--- src/rtl/count_rtl_pkg.sv ---
// Shared types and default sizing for the count_core_snap counter slice.
//   DEF_WIDTH / DEF_MOD : default counter width and modulus
//   TS_WIDTH            : width of the optional snapshot timestamp
//   snap_state_e        : snapshot buffer states
package count_rtl_pkg;

    localparam int unsigned DEF_WIDTH = 4;
    localparam int unsigned DEF_MOD   = 12;
    localparam int unsigned TS_WIDTH  = 16;

    typedef enum logic {
        SNAP_IDLE = 1'b0,
        SNAP_HOLD = 1'b1
    } snap_state_e;

endpackage

--- src/rtl/count_snap_buf.sv ---
// One-entry snapshot buffer with a valid/ready read-out.
// Build option: COUNT_SNAP_TS_EN adds a free-running 16-bit cycle counter
// that is captured into snap_ts alongside snap_data.
//   clock, reset            : clock, async active-high reset
//   snap_req                : capture request (samples count)
//   snap_ready              : reader accepts the held snapshot
//   clr_flags               : clears snap_ovr (a coincident set wins)
//   count                   : live count value to capture
//   snap_valid/snap_data    : held snapshot
//   snap_ts                 : captured timestamp (COUNT_SNAP_TS_EN only)
//   snap_ovr                : sticky, a request was dropped while full
module count_snap_buf
    import count_rtl_pkg::*;
#(
    parameter int unsigned WIDTH = DEF_WIDTH
) (
    input  logic                clock,
    input  logic                reset,
    input  logic                snap_req,
    input  logic                snap_ready,
    input  logic                clr_flags,
    input  logic [WIDTH-1:0]    count,
    output logic                snap_valid,
    output logic [WIDTH-1:0]    snap_data,
`ifdef COUNT_SNAP_TS_EN
    output logic [TS_WIDTH-1:0] snap_ts,
`endif
    output logic                snap_ovr
);

    snap_state_e      r_state;
    snap_state_e      w_state_next;
    logic             w_capture;
    logic             w_ovr_set;
    logic             r_valid;
    logic [WIDTH-1:0] r_data;
    logic             r_ovr;

    // Next-state decode: accept with a new request recaptures without a bubble
    always_comb begin
        w_state_next = r_state;
        w_capture    = 1'b0;
        w_ovr_set    = 1'b0;
        case (r_state)
            SNAP_IDLE: begin
                if (snap_req) begin
                    w_capture    = 1'b1;
                    w_state_next = SNAP_HOLD;
                end
            end
            SNAP_HOLD: begin
                if (snap_ready) begin
                    if (snap_req) begin
                        w_capture = 1'b1;
                    end else begin
                        w_state_next = SNAP_IDLE;
                    end
                end else if (snap_req) begin
                    w_ovr_set = 1'b1;
                end
            end
            default: w_state_next = SNAP_IDLE;
        endcase
    end

    // State register
    always_ff @(posedge clock or posedge reset) begin
        if (reset) begin
            r_state <= SNAP_IDLE;
        end else begin
            r_state <= w_state_next;
        end
    end

    // Holding register and overrun flag
    always_ff @(posedge clock or posedge reset) begin
        if (reset) begin
            r_valid <= 1'b0;
            r_data  <= '0;
            r_ovr   <= 1'b0;
        end else begin
            r_valid <= (w_state_next == SNAP_HOLD);
            if (w_capture) begin
                r_data <= count;
            end
            if (w_ovr_set) begin
                r_ovr <= 1'b1;
            end else if (clr_flags) begin
                r_ovr <= 1'b0;
            end
        end
    end

`ifdef COUNT_SNAP_TS_EN
    logic [TS_WIDTH-1:0] r_ts_cnt;
    logic [TS_WIDTH-1:0] r_ts;

    // Free-running cycle counter, wraps naturally at all-ones
    always_ff @(posedge clock or posedge reset) begin
        if (reset) begin
            r_ts_cnt <= '0;
            r_ts     <= '0;
        end else begin
            r_ts_cnt <= r_ts_cnt + TS_WIDTH'(1);
            if (w_capture) begin
                r_ts <= r_ts_cnt;
            end
        end
    end

    assign snap_ts = r_ts;
`endif

    assign snap_valid = r_valid;
    assign snap_data  = r_data;
    assign snap_ovr   = r_ovr;

endmodule

--- src/rtl/count_core_snap.sv ---
// Loadable up/down modulo-MOD counter with wrap flags and a snapshot port.
// Build option: COUNT_SNAP_TS_EN adds the snap_ts output.
//   clock, reset          : clock, async active-high reset
//   load, data_in         : load (clamped to MOD-1), highest priority
//   en, up_down           : count enable and direction (1 = up)
//   clr_flags             : clears wrap_sticky and snap_ovr
//   data_out              : registered count
//   tc                    : combinational terminal count (wrap next edge)
//   wrap, wrap_sticky     : one-cycle wrap pulse and its sticky copy
//   snap_req/valid/ready  : snapshot handshake, snap_data holds the value
//   snap_ts               : snapshot timestamp (COUNT_SNAP_TS_EN only)
//   snap_ovr              : sticky dropped-request flag
module count_core_snap
    import count_rtl_pkg::*;
#(
    parameter int unsigned WIDTH = DEF_WIDTH,
    parameter int unsigned MOD   = DEF_MOD
) (
    input  logic                clock,
    input  logic                reset,
    input  logic                load,
    input  logic [WIDTH-1:0]    data_in,
    input  logic                en,
    input  logic                up_down,
    input  logic                clr_flags,
    output logic [WIDTH-1:0]    data_out,
    output logic                tc,
    output logic                wrap,
    output logic                wrap_sticky,
    input  logic                snap_req,
    output logic                snap_valid,
    input  logic                snap_ready,
    output logic [WIDTH-1:0]    snap_data,
`ifdef COUNT_SNAP_TS_EN
    output logic [TS_WIDTH-1:0] snap_ts,
`endif
    output logic                snap_ovr
);

    localparam logic [WIDTH-1:0] MAX_VAL = WIDTH'(MOD - 1);

    logic [WIDTH-1:0] r_count;
    logic [WIDTH-1:0] w_count_next;
    logic             w_wrap_next;
    logic             w_at_max;
    logic             w_at_zero;
    logic             r_wrap;
    logic             r_wrap_sticky;

    assign w_at_max  = (r_count == MAX_VAL);
    assign w_at_zero = (r_count == '0);

    // Counter next value: load > en > hold
    always_comb begin
        w_count_next = r_count;
        w_wrap_next  = 1'b0;
        if (load) begin
            w_count_next = (data_in > MAX_VAL) ? MAX_VAL : data_in;
        end else if (en) begin
            if (up_down) begin
                if (w_at_max) begin
                    w_count_next = '0;
                    w_wrap_next  = 1'b1;
                end else begin
                    w_count_next = r_count + WIDTH'(1);
                end
            end else begin
                if (w_at_zero) begin
                    w_count_next = MAX_VAL;
                    w_wrap_next  = 1'b1;
                end else begin
                    w_count_next = r_count - WIDTH'(1);
                end
            end
        end
    end

    // Count and wrap flags; a wrap on the clearing edge keeps the flag set
    always_ff @(posedge clock or posedge reset) begin
        if (reset) begin
            r_count       <= '0;
            r_wrap        <= 1'b0;
            r_wrap_sticky <= 1'b0;
        end else begin
            r_count <= w_count_next;
            r_wrap  <= w_wrap_next;
            if (w_wrap_next) begin
                r_wrap_sticky <= 1'b1;
            end else if (clr_flags) begin
                r_wrap_sticky <= 1'b0;
            end
        end
    end

    assign data_out    = r_count;
    assign wrap        = r_wrap;
    assign wrap_sticky = r_wrap_sticky;
    assign tc          = en & ((up_down & w_at_max) | (~up_down & w_at_zero));

    // Snapshot captures the pre-update count
    count_snap_buf #(
        .WIDTH(WIDTH)
    ) u_snap_buf (
        .clock      (clock),
        .reset      (reset),
        .snap_req   (snap_req),
        .snap_ready (snap_ready),
        .clr_flags  (clr_flags),
        .count      (r_count),
        .snap_valid (snap_valid),
        .snap_data  (snap_data),
`ifdef COUNT_SNAP_TS_EN
        .snap_ts    (snap_ts),
`endif
        .snap_ovr   (snap_ovr)
    );

endmodule

--- config.mk ---
export PLATFORM = asap7
export DESIGN_NAME = count_core_snap
export DESIGN_NICKNAME = d
export VERILOG_FILES = /design/src/rtl/count_rtl_pkg.sv /design/src/rtl/count_snap_buf.sv /design/src/rtl/count_core_snap.sv
export SDC_FILE = /design/constraint.sdc
export NUM_CORES = 1
export LEC_CHECK = 0
export ABC_CLOCK_PERIOD_IN_PS = 180
export BUFFER_PORTS_ARGS = -buffer_cell BUFx3_ASAP7_75t_R
export CORE_AREA = 1.2 1.2 6.1 6.3
export CORNER = BC
export CTS_CLUSTER_DIAMETER = 15
export CTS_CLUSTER_SIZE = 24
export DETAILED_ROUTE_END_ITERATION = 8
export DIE_AREA = 0 0 7.3 7.5
export PLACE_DENSITY = 0.76
export SYNTH_ARGS = -nofsm -noshare
export SYNTH_HDL_FRONTEND = slang
export SYNTH_SLANG_ARGS = --single-unit
--- constraint.sdc ---
# times in ps, capacitances in fF
create_clock -name clock -period 180 [get_ports clock]
set_input_delay 18 -clock clock [delete_from_list [all_inputs] [get_ports clock]]
set_output_delay 18 -clock clock [all_outputs]
set_load 1 [all_outputs]
==> results.sh, run 1 <==
export IMPL_status="finished, final reports clean"
export IMPL_port_buffers=24
export IMPL_grtUsageTotal=0.0526
export IMPL_dieHeight_um=7.50
export IMPL_synth_area_um2=11.6
export IMPL_max_cap_viol_count=0
export IMPL_via_per_inst=5.28
export IMPL_cts_buffer_depth=2
export IMPL_drt_iter0_drc=25
export IMPL_timing_hold_ws_ps=0.867
export IMPL_htree_levels=1
export IMPL_critPathKind="register to output port"
export IMPL_async_flop_share=1.00
export IMPL_io_pins=25
export IMPL_fin_area_um2=15.9
export IMPL_dpl_cell_area_um2=14.7
export IMPL_clkLatencyLatePin_ps=30
export IMPL_antenna_left=0
export IMPL_cts_buffers=3
export IMPL_tightest_slew_ps=73.8
export IMPL_power_density_nw_per_um2=20000
export IMPL_worst_hold_path_type="primary input to asynchronous set/reset pin"
export IMPL_p_leak_nw=8.34
export IMPL_worst_slack_ps=3.17
export IMPL_hold_viol=0
export IMPL_gp_congestion=0.468
export IMPL_avgSynthCellArea_um2=0.132
export IMPL_setup_viol_count_final=0
export IMPL_critPathMaxFanout=4
export IMPL_grt_setup_unrepaired="yes"
export IMPL_grt_pass1_vias=841
export IMPL_num_antenna_cells=0
export IMPL_worstSetupEndpointType="output port"
export IMPL_drc=0
export IMPL_core_area_um2=23.4
export IMPL_cts_root_buf="BUFx2"
export IMPL_ys_seq_elements=12
export IMPL_die_w_um=7.30
export IMPL_ys_types=28
export IMPL_detail_route_wirelength_um=223
export IMPL_finalCritPeriodShare=0.982
export IMPL_post_route_min_period_ps=177
export IMPL_syn_to_final_growth_pct=37.7
export IMPL_fin_setup_tns_ps=0
export IMPL_start_util=0.496
export IMPL_clock_fmax_ghz=5.66
export IMPL_cp_arrival_ps=159
export IMPL_cts_tree="done"
export IMPL_num_vias=898
export IMPL_critPathRequiredTime_ps=162
export IMPL_first_pass_iters=2
export IMPL_r2r_setup_slack_ps=20
export IMPL_grt_pass1_wl_um=365
export IMPL_ys_seq_area_frac=0.393
export IMPL_drt_wirelength_per_cell_um=1.31
export IMPL_pre_cts_ws_ps=22.7
export IMPL_clock_sinks=12
export IMPL_finClkSkew_ps=2.15
export IMPL_fill_cells=129
export IMPL_rows=18
export IMPL_final_util=0.682
export IMPL_relSlewSlack=0.769
export IMPL_yosysWarnings=1
export IMPL_peakVddDrop_uv=7730
export IMPL_die_area_um2=54.8
export IMPL_clk_pin_slew_ps=17
export IMPL_synthFlopType="DFFASRHQNx1"
export IMPL_slew_violations=0
export IMPL_grt_max_degree=13
export IMPL_worstSetupStartpointType="register"
export IMPL_netlist_instances=88
export IMPL_drive_above_1_share=0.493
export IMPL_overflow=0
export IMPL_hpwl_um=171
export IMPL_layout_nets=147
## metrics by stage
stage	std cells	power (mW)
5_1_grt	170	0.330
4_1_cts	168	0.317
3_5_place_dp	156	0.227
3_3_place_gp	156	0.226
2_1_floorplan	99	0.197
6_report	170	0.319
## worst max-delay path, cell delays in order (launching register included)
cell and delay [ps]:
DFFASRHQNx1 53, INVx2 9, OR4x1 26, AO21x2 21, INVx1 7, BUFx3 12
## state kept, by name, indices dropped and copies added, names as in the netlist
name	flops
data_out	4
u_snap_buf.r_state	1
u_snap_buf.snap_data	4
u_snap_buf.snap_ovr	1
wrap	1
wrap_sticky	1
## timing repair
item / 4_1_cts / 5_1_grt
setup endpoints to repair: 1 / 1
resized for setup: 0 / 0
pin swaps: 0 / 1
hold buffers: 4 / 0
setup buffers: 4 / 2
hold endpoints to repair: 3 / 0
## Yosys cell counts (2+ instances only)
| cell type | instances | share of area |
|---|---|---|
| AND2x2 | 2 | 0.015 |
| AND3x1 | 2 | 0.015 |
| AO21x1 | 3 | 0.023 |
| AO21x2 | 2 | 0.018 |
| AO22x1 | 2 | 0.023 |
| BUFx3 | 2 | 0.015 |
| BUFx6f | 4 | 0.050 |
| DFFASRHQNx1 | 12 | 0.39 |
| INVx1 | 14 | 0.053 |
| INVx2 | 4 | 0.020 |
| NAND2x1 | 6 | 0.045 |
| NOR2x1 | 6 | 0.045 |
| OA21x2 | 10 | 0.088 |
| OR3x1 | 3 | 0.023 |
| OR4x1 | 2 | 0.018 |
| XNOR2x2 | 2 | 0.028 |
## final cells by class
type | instances | area [um2] | share of cell area
multi-input cells | 49 | 5.23 | 0.328
flip-flops and latches | 12 | 4.55 | 0.285
repair buffers | 38 | 3.27 | 0.205
well taps | 36 | 1.05 | 0.0659
inverters | 19 | 0.919 | 0.0576
tie cells | 12 | 0.525 | 0.0329
clock buffers | 4 | 0.394 | 0.0247
## kinds of logic after synthesis
logic type | Yosys count | share of synthesized area
AND/OR/NAND/NOR | 25 | 0.204
AO/OA/AOI/OAI | 22 | 0.220
other | 1 | 0.00378
buffers and inverters | 26 | 0.151
XOR/XNOR | 2 | 0.0277
flip-flops | 12 | 0.393
## metal layers
metal	GRT usage	share of wire	vias up	wire, um
M1	-	-	359	-
M2	0.0953	0.34	475	75
M3	0.106	0.50	49	111
M4	0.0285	0.10	15	23
M5	0.0275	0.049	0	11
M6	0	0	0	0
M7	0	0	-	0
## final timing paths
path                       depth (start not counted)                start                   to
max                                                5          data_out[1]                   tc
min                                                2                reset          data_out[1]
max reg2reg                                        6          data_out[1]          wrap_sticky
min reg2reg                                        2  u_snap_buf.snap_ovr  u_snap_buf.snap_ovr
max in group asynchronous                          2                reset          data_out[2]
min in group clock                                 3           snap_ready  u_snap_buf.snap_ovr
## cells in the final DEF, fill, tap and decap left out, drive strengths merged
master,n
BUF,42
AND2,3
XNOR2,2
NAND2,6
AND3,2
AND4,1
INV,19
OAI22,1
TIEHI,12
OR3,3
AOI211,1
NOR2,6
OR2,1
AO32,1
OR4,2
OA21,10
NOR3,1
OA31,1
DFFASRHQN,12
AO221,1
AO21,5
AO22,2
## report_power, final
part	leakage, nW	internal (mW)	switching, mW	total, mW
clock	0.283	0.0473	0.0348	0.0820
sequential	1.40	0.0976	0.0101	0.108
combinational	6.66	0.0734	0.0558	0.129
No activity file was read; power rests on OpenSTA's default activity.
==> run 2, diff against run 1 <==
Settings changed: ABC_AREA from default to 1, PLACE_DENSITY 0.76 to 0.78.
==> results.sh, run 2 <==
export IMPL_avgSynthCellArea_um2=0.133
export IMPL_synth_area_um2=11.9
export IMPL_ys_seq_area_frac=0.381
export IMPL_syn_to_final_growth_pct=41.0
export IMPL_critPathMaxStageDelay_ps=44
export IMPL_die_w_um=7.30
export IMPL_violations="setup timing"
export IMPL_peakVddDrop_uv=9590
export IMPL_drc=0
export IMPL_fin_area_um2=16.8
export IMPL_rows=18
export IMPL_path_common_cell="NAND2x2"
export IMPL_synth_area_leader_cell="DFFASRHQNx1"
export IMPL_worst_hold_path_type="primary input to asynchronous set/reset pin"
export IMPL_hpwl_um=173
export IMPL_core_area_um2=23.4
export IMPL_dieHeight_um=7.50
export IMPL_critPathSlowestCell="DFFASRHQNx1"
export IMPL_gp_congestion=0.472
export IMPL_setup_viol_count_final=1
export IMPL_cts_tree="done"
export IMPL_dpl_cell_area_um2=15.4
export IMPL_drt_wirelength_per_cell_um=1.23
export IMPL_finalCritPeriodShare=1.01
export IMPL_power_density_nw_per_um2=19800
export IMPL_num_antenna_cells=0
export IMPL_startpoint="data_out[0]"
export IMPL_io_pins=25
export IMPL_grt_pass1_wl_um=343
export IMPL_drt_iter0_drc=7
export IMPL_start_util=0.511
export IMPL_ys_seq_elements=12
export IMPL_finClkSkew_ps=1.51
export IMPL_layout_nets=153
export IMPL_drive_above_1_share=0.446
export IMPL_relSlewSlack=0.771
export IMPL_netlist_instances=90
export IMPL_grt_max_degree=13
export IMPL_p_leak_nw=8.71
export IMPL_grt_setup_unrepaired="yes"
export IMPL_max_cap_viol_count=0
export IMPL_worst_slack_ps=-1.55
export IMPL_status="finished with violations"
export IMPL_path_cells="BUFx6f > NAND2x2 > NOR2x2 > NAND2x2 > NAND2x2 > NAND3x2 > INVx2 > BUFx3"
export IMPL_grtUsageTotal=0.0510
export IMPL_fin_setup_tns_ps=-1.55
export IMPL_cts_root_buf="BUFx2"
export IMPL_cts_buffer_depth=2
export IMPL_grt_pass1_vias=793
export IMPL_cp_arrival_ps=164
export IMPL_num_vias=882
export IMPL_async_flop_share=1.00
export IMPL_die_area_um2=54.8
export IMPL_hold_viol=0
export IMPL_port_buffers=24
export IMPL_yosysWarnings=1
export IMPL_slew_violations=0
export IMPL_worstSetupStartpointType="register"
export IMPL_clock_fmax_ghz=5.51
export IMPL_final_util=0.721
export IMPL_synth_most_common_cell="INVx1"
export IMPL_r2r_setup_slack_ps=25
export IMPL_synthTopCellsByArea="DFFASRHQNx1 38%, AO21x1 8.1%, NOR2x2 6.1%, INVx1 5.9%, NAND2x1 5.1%"
export IMPL_post_route_min_period_ps=182
export IMPL_cts_buffers=3
export IMPL_overflow=0
export IMPL_htree_levels=1
export IMPL_critPathRequiredTime_ps=162
export IMPL_r2r_start="data_out[0]"
export IMPL_clkLatencyLatePin_ps=30
export IMPL_r2r_end="data_out[1]"
export IMPL_clk_pin_slew_ps=15
export IMPL_timing_hold_ws_ps=1.34
export IMPL_critPathMaxFanout=4
export IMPL_ys_types=25
export IMPL_first_pass_iters=2
export IMPL_synth_common_cells="16 x INVx1, 12 x DFFASRHQNx1, 11 x AO21x1"
export IMPL_final_cell_mix="32 x BUFx3, 16 x INVx1, 12 x DFFASRHQNx1, 12 x TIEHIx1, 11 x AO21x1"
export IMPL_detail_route_wirelength_um=216
export IMPL_worstSetupEndpointType="output port"
export IMPL_r2r_cells=7
export IMPL_clock_sinks=12
export IMPL_yosysTopAreaCellShare=0.381
export IMPL_critPathKind="register to output port"
export IMPL_final_common_cell="BUFx3"
export IMPL_antenna_left=0
export IMPL_via_per_inst=5.04
export IMPL_synthFlopType="DFFASRHQNx1"
export IMPL_tightest_slew_ps=73.4
==> run 2: cell types whose count changed in the layout (fill, tap and decap cells not counted), moves of 3 or more <==
cell and change:
OAI21x1 +5, AO21x1 +8, AOI21x1 +4, OA21x2 -7, NAND2x2 +3, NOR2x2 +5, BUFx6f +3, OR3x1 -3
==> run 2: timing repair <==
item / 4_1_cts / 5_1_grt
endpoints found under the setup margin: 1 / 1
hold buffers: 2 / 1
setup buffers: 3 / 7
hold endpoints to repair: 3 / 1
resized for setup: 0 / 2
pin swaps: 2 / 1
==> run 2: metal layers <==
| metal | up-vias | wire length, um | track usage |
|---|---|---|---|
| M4 | 18 | 17 | 0.0182 |
| M5 | 0 | 16 | 0.0366 |
| M7 | - | 0 | 0 |
| M2 | 459 | 72 | 0.0910 |
| M1 | 358 | - | - |
| M3 | 47 | 110 | 0.104 |
| M6 | 0 | 0 | 0 |
==> run 2: power breakdown <==
part           switching, mW  internal (mW)
Combinational         0.0841         0.0881
Sequential           0.00976         0.0984
Clock                 0.0310         0.0225
==> run 2: area by class of cell <==
class | count | area, um2
fill | 132 | 6.52
multi-input combinational | 52 | 5.92
sequential | 12 | 4.55
timing repair buffer | 38 | 3.46
inverter | 22 | 1.12
tap | 36 | 1.05
tie | 12 | 0.525
clock buffer | 3 | 0.219
==> run 2: stage by stage <==
step,setup slack [ps],instances,power (mW)
2_1_floorplan,28.6,101,0.219
3_3_place_gp,13.1,159,0.256
3_5_place_dp,11.7,159,0.258
4_1_cts,-14.2,167,0.320
5_1_grt,-8.06,175,0.347
6_report,-1.55,175,0.334
==> run 2: worst max path at each step <==
stage,end,depth (start not counted)
after floorplan,tc,6
after global placement,tc,7
after detailed placement,tc,7
after CTS,tc,7
after global routing,tc,8
final,tc,8
==> run 2: logic make-up after synthesis <==
family                 Yosys count  synth area share
XOR/XNOR                         2            0.0281
buffers and inverters           25             0.120
flip-flops                      12             0.381
other                            1           0.00366
AND/OR/NAND/NOR                 24             0.237
AO/OA/AOI/OAI                   26             0.231
==> run 2: critical path, delay by kind of cell, from the launching register on <==
kind	cells	cell delay, ps
AND/OR/NAND/NOR	5	52
flip-flops	1	44
buffers and inverters	3	36
==> run 3, diff against run 2 <==
Settings changed: BUFFER_PORTS_ARGS -buffer_cell BUFx3_ASAP7_75t_R to default, CORE_AREA 1.2 1.2 6.1 6.3 to 1.2 1.2 5.8 6, DIE_AREA 0 0 7.3 7.5 to 0 0 7 7.2, DONT_BUFFER_PORTS from default to 1, PLACE_DENSITY 0.78 to 0.76.
==> results.sh, run 3 (synthesized netlist as in run 2, its figures left out) <==
export IMPL_syn_to_final_growth_pct=29.8
export IMPL_timing_hold_ws_ps=-0.0818
export IMPL_die_area_um2=50.4
export IMPL_finClkSkew_ps=2.54
export IMPL_clock_sinks=12
export IMPL_fin_setup_tns_ps=0
export IMPL_max_cap_viol_count=0
export IMPL_r2r_setup_slack_ps=15
export IMPL_cp_arrival_ps=157
export IMPL_overflow=0
export IMPL_worstSetupEndpointType="output port"
export IMPL_relSlewSlack=0.776
export IMPL_final_common_cell="BUFx2"
export IMPL_critPathRequiredTime_ps=162
export IMPL_dp_cells=133
export IMPL_p_total_mw=0.332
export IMPL_fill_cells=101
export IMPL_slew_violations=0
export IMPL_grtUsageTotal=0.0561
export IMPL_cts_tree="done"
export IMPL_hpwl_um=162
export IMPL_critPathKind="register to output port"
export IMPL_worst_slack_ps=5.38
export IMPL_gp_congestion=0.478
export IMPL_htree_levels=1
export IMPL_status="finished with violations"
export IMPL_num_vias=852
export IMPL_grt_max_degree=13
export IMPL_start_util=0.574
export IMPL_final_cell_mix="18 x BUFx2, 16 x INVx1, 12 x DFFASRHQNx1, 12 x TIEHIx1, 11 x AO21x1"
export IMPL_p_leak_nw=7.56
export IMPL_drt_iter0_drc=27
export IMPL_drc=0
export IMPL_layout_nets=139
export IMPL_p_switching_mw=0.121
export IMPL_critPathMaxFanout=4
export IMPL_first_pass_iters=2
export IMPL_clock_fmax_ghz=5.73
export IMPL_tightest_slew_ps=71.6
export IMPL_power_density_nw_per_um2=21400
export IMPL_drt_wirelength_per_cell_um=1.36
export IMPL_pwr_share_seq=0.332
export IMPL_worstSetupStartpointType="register"
export IMPL_peakVddDrop_uv=8560
export IMPL_dieHeight_um=7.20
export IMPL_rows=17
export IMPL_drive_above_1_share=0.389
export IMPL_post_cts_resized=0
export IMPL_dpl_cell_area_um2=13.2
export IMPL_post_route_min_period_ps=175
export IMPL_setup_viol_count_final=0
export IMPL_hold_viol=2
export IMPL_cts_root_buf="BUFx2"
export IMPL_cts_buffer_depth=2
export IMPL_io_pins=25
export IMPL_r2r_start="data_out[0]"
export IMPL_startpoint="data_out[0]"
export IMPL_p_comb_frac=0.424
export IMPL_swShare=0.364
export IMPL_via_per_inst=5.33
export IMPL_violations="hold timing"
export IMPL_port_buffers=0
export IMPL_fin_cells=160
export IMPL_detail_route_wirelength_um=218
export IMPL_die_w_um=7
export IMPL_core_area_um2=20.8
export IMPL_finalCritPeriodShare=0.970
export IMPL_clk_pin_slew_ps=18
export IMPL_clkLatencyLatePin_ps=31
export IMPL_worst_hold_path_type="primary input to asynchronous set/reset pin"
export IMPL_p_clk_frac=0.244
export IMPL_antenna_left=0
export IMPL_r2r_cells=8
export IMPL_cts_buffers=3
export IMPL_pre_cts_ws_ps=23.8
export IMPL_r2r_end="data_out[3]"
export IMPL_fin_area_um2=15.5
export IMPL_num_antenna_cells=0
export IMPL_power_internal_mw=0.211
export IMPL_grt_pass1_wl_um=356
export IMPL_grt_pass1_vias=823
## run 3: metal layers
metal,part of all wire,wire length [um],global-route usage
M6,0,0,0
M5,0.064,14,0.0320
M7,0,0,0
M4,0.11,25,0.0262
M2,0.33,71,0.104
M3,0.49,106,0.114
## run 3: power by group through the flow
stage | clock, mW | combinational [mW] | sequential [mW]
2_1_floorplan | 0 | 0.104 | 0.116
3_3_place_gp | 0 | 0.104 | 0.119
3_5_place_dp | 0 | 0.105 | 0.120
4_1_cts | 0.0818 | 0.136 | 0.110
5_1_grt | 0.0858 | 0.148 | 0.111
6_report | 0.0809 | 0.141 | 0.110
## run 3: cell type report
type                    count  area [um2]  area share
repair buffers             24        2.00       0.129
tie cells                  12       0.525      0.0339
clock buffers               4       0.394      0.0254
flip-flops and latches     12        4.55       0.294
multi-input cells          52        5.92       0.382
well taps                  34       0.991      0.0640
inverters                  22        1.12      0.0724
## run 3: worst max-delay path, cell delays in order (launching register included)
cell         delay (ps)
DFFASRHQNx1          44
BUFx6f               18
NAND2x2              10
NOR2x2               10
NAND2x2              13
NAND2x2               9
NAND3x2              13
INVx2                 6
## run 3: worst max path at each step
stage / to / cells past startpoint
finish: tc / 7
detailed placement: tc / 6
CTS: tc / 6
global route: tc / 7
floorplan: tc / 6
global placement: tc / 6
## run 3: stage by stage
stage               hold WS (ps)   util
global placement            13.7  0.634
detailed placement          13.7  0.634
global route                1.03  0.744
CTS                         1.32  0.732
finish                   -0.0818  0.744
floorplan                   12.9      -
## run 3: what timing repair did
item,CTS,global route
endpoints found under the hold margin,20,0
hold buffers,15,0
pin swaps,2,3
setup buffers,5,3
endpoints found under the setup margin,1,1
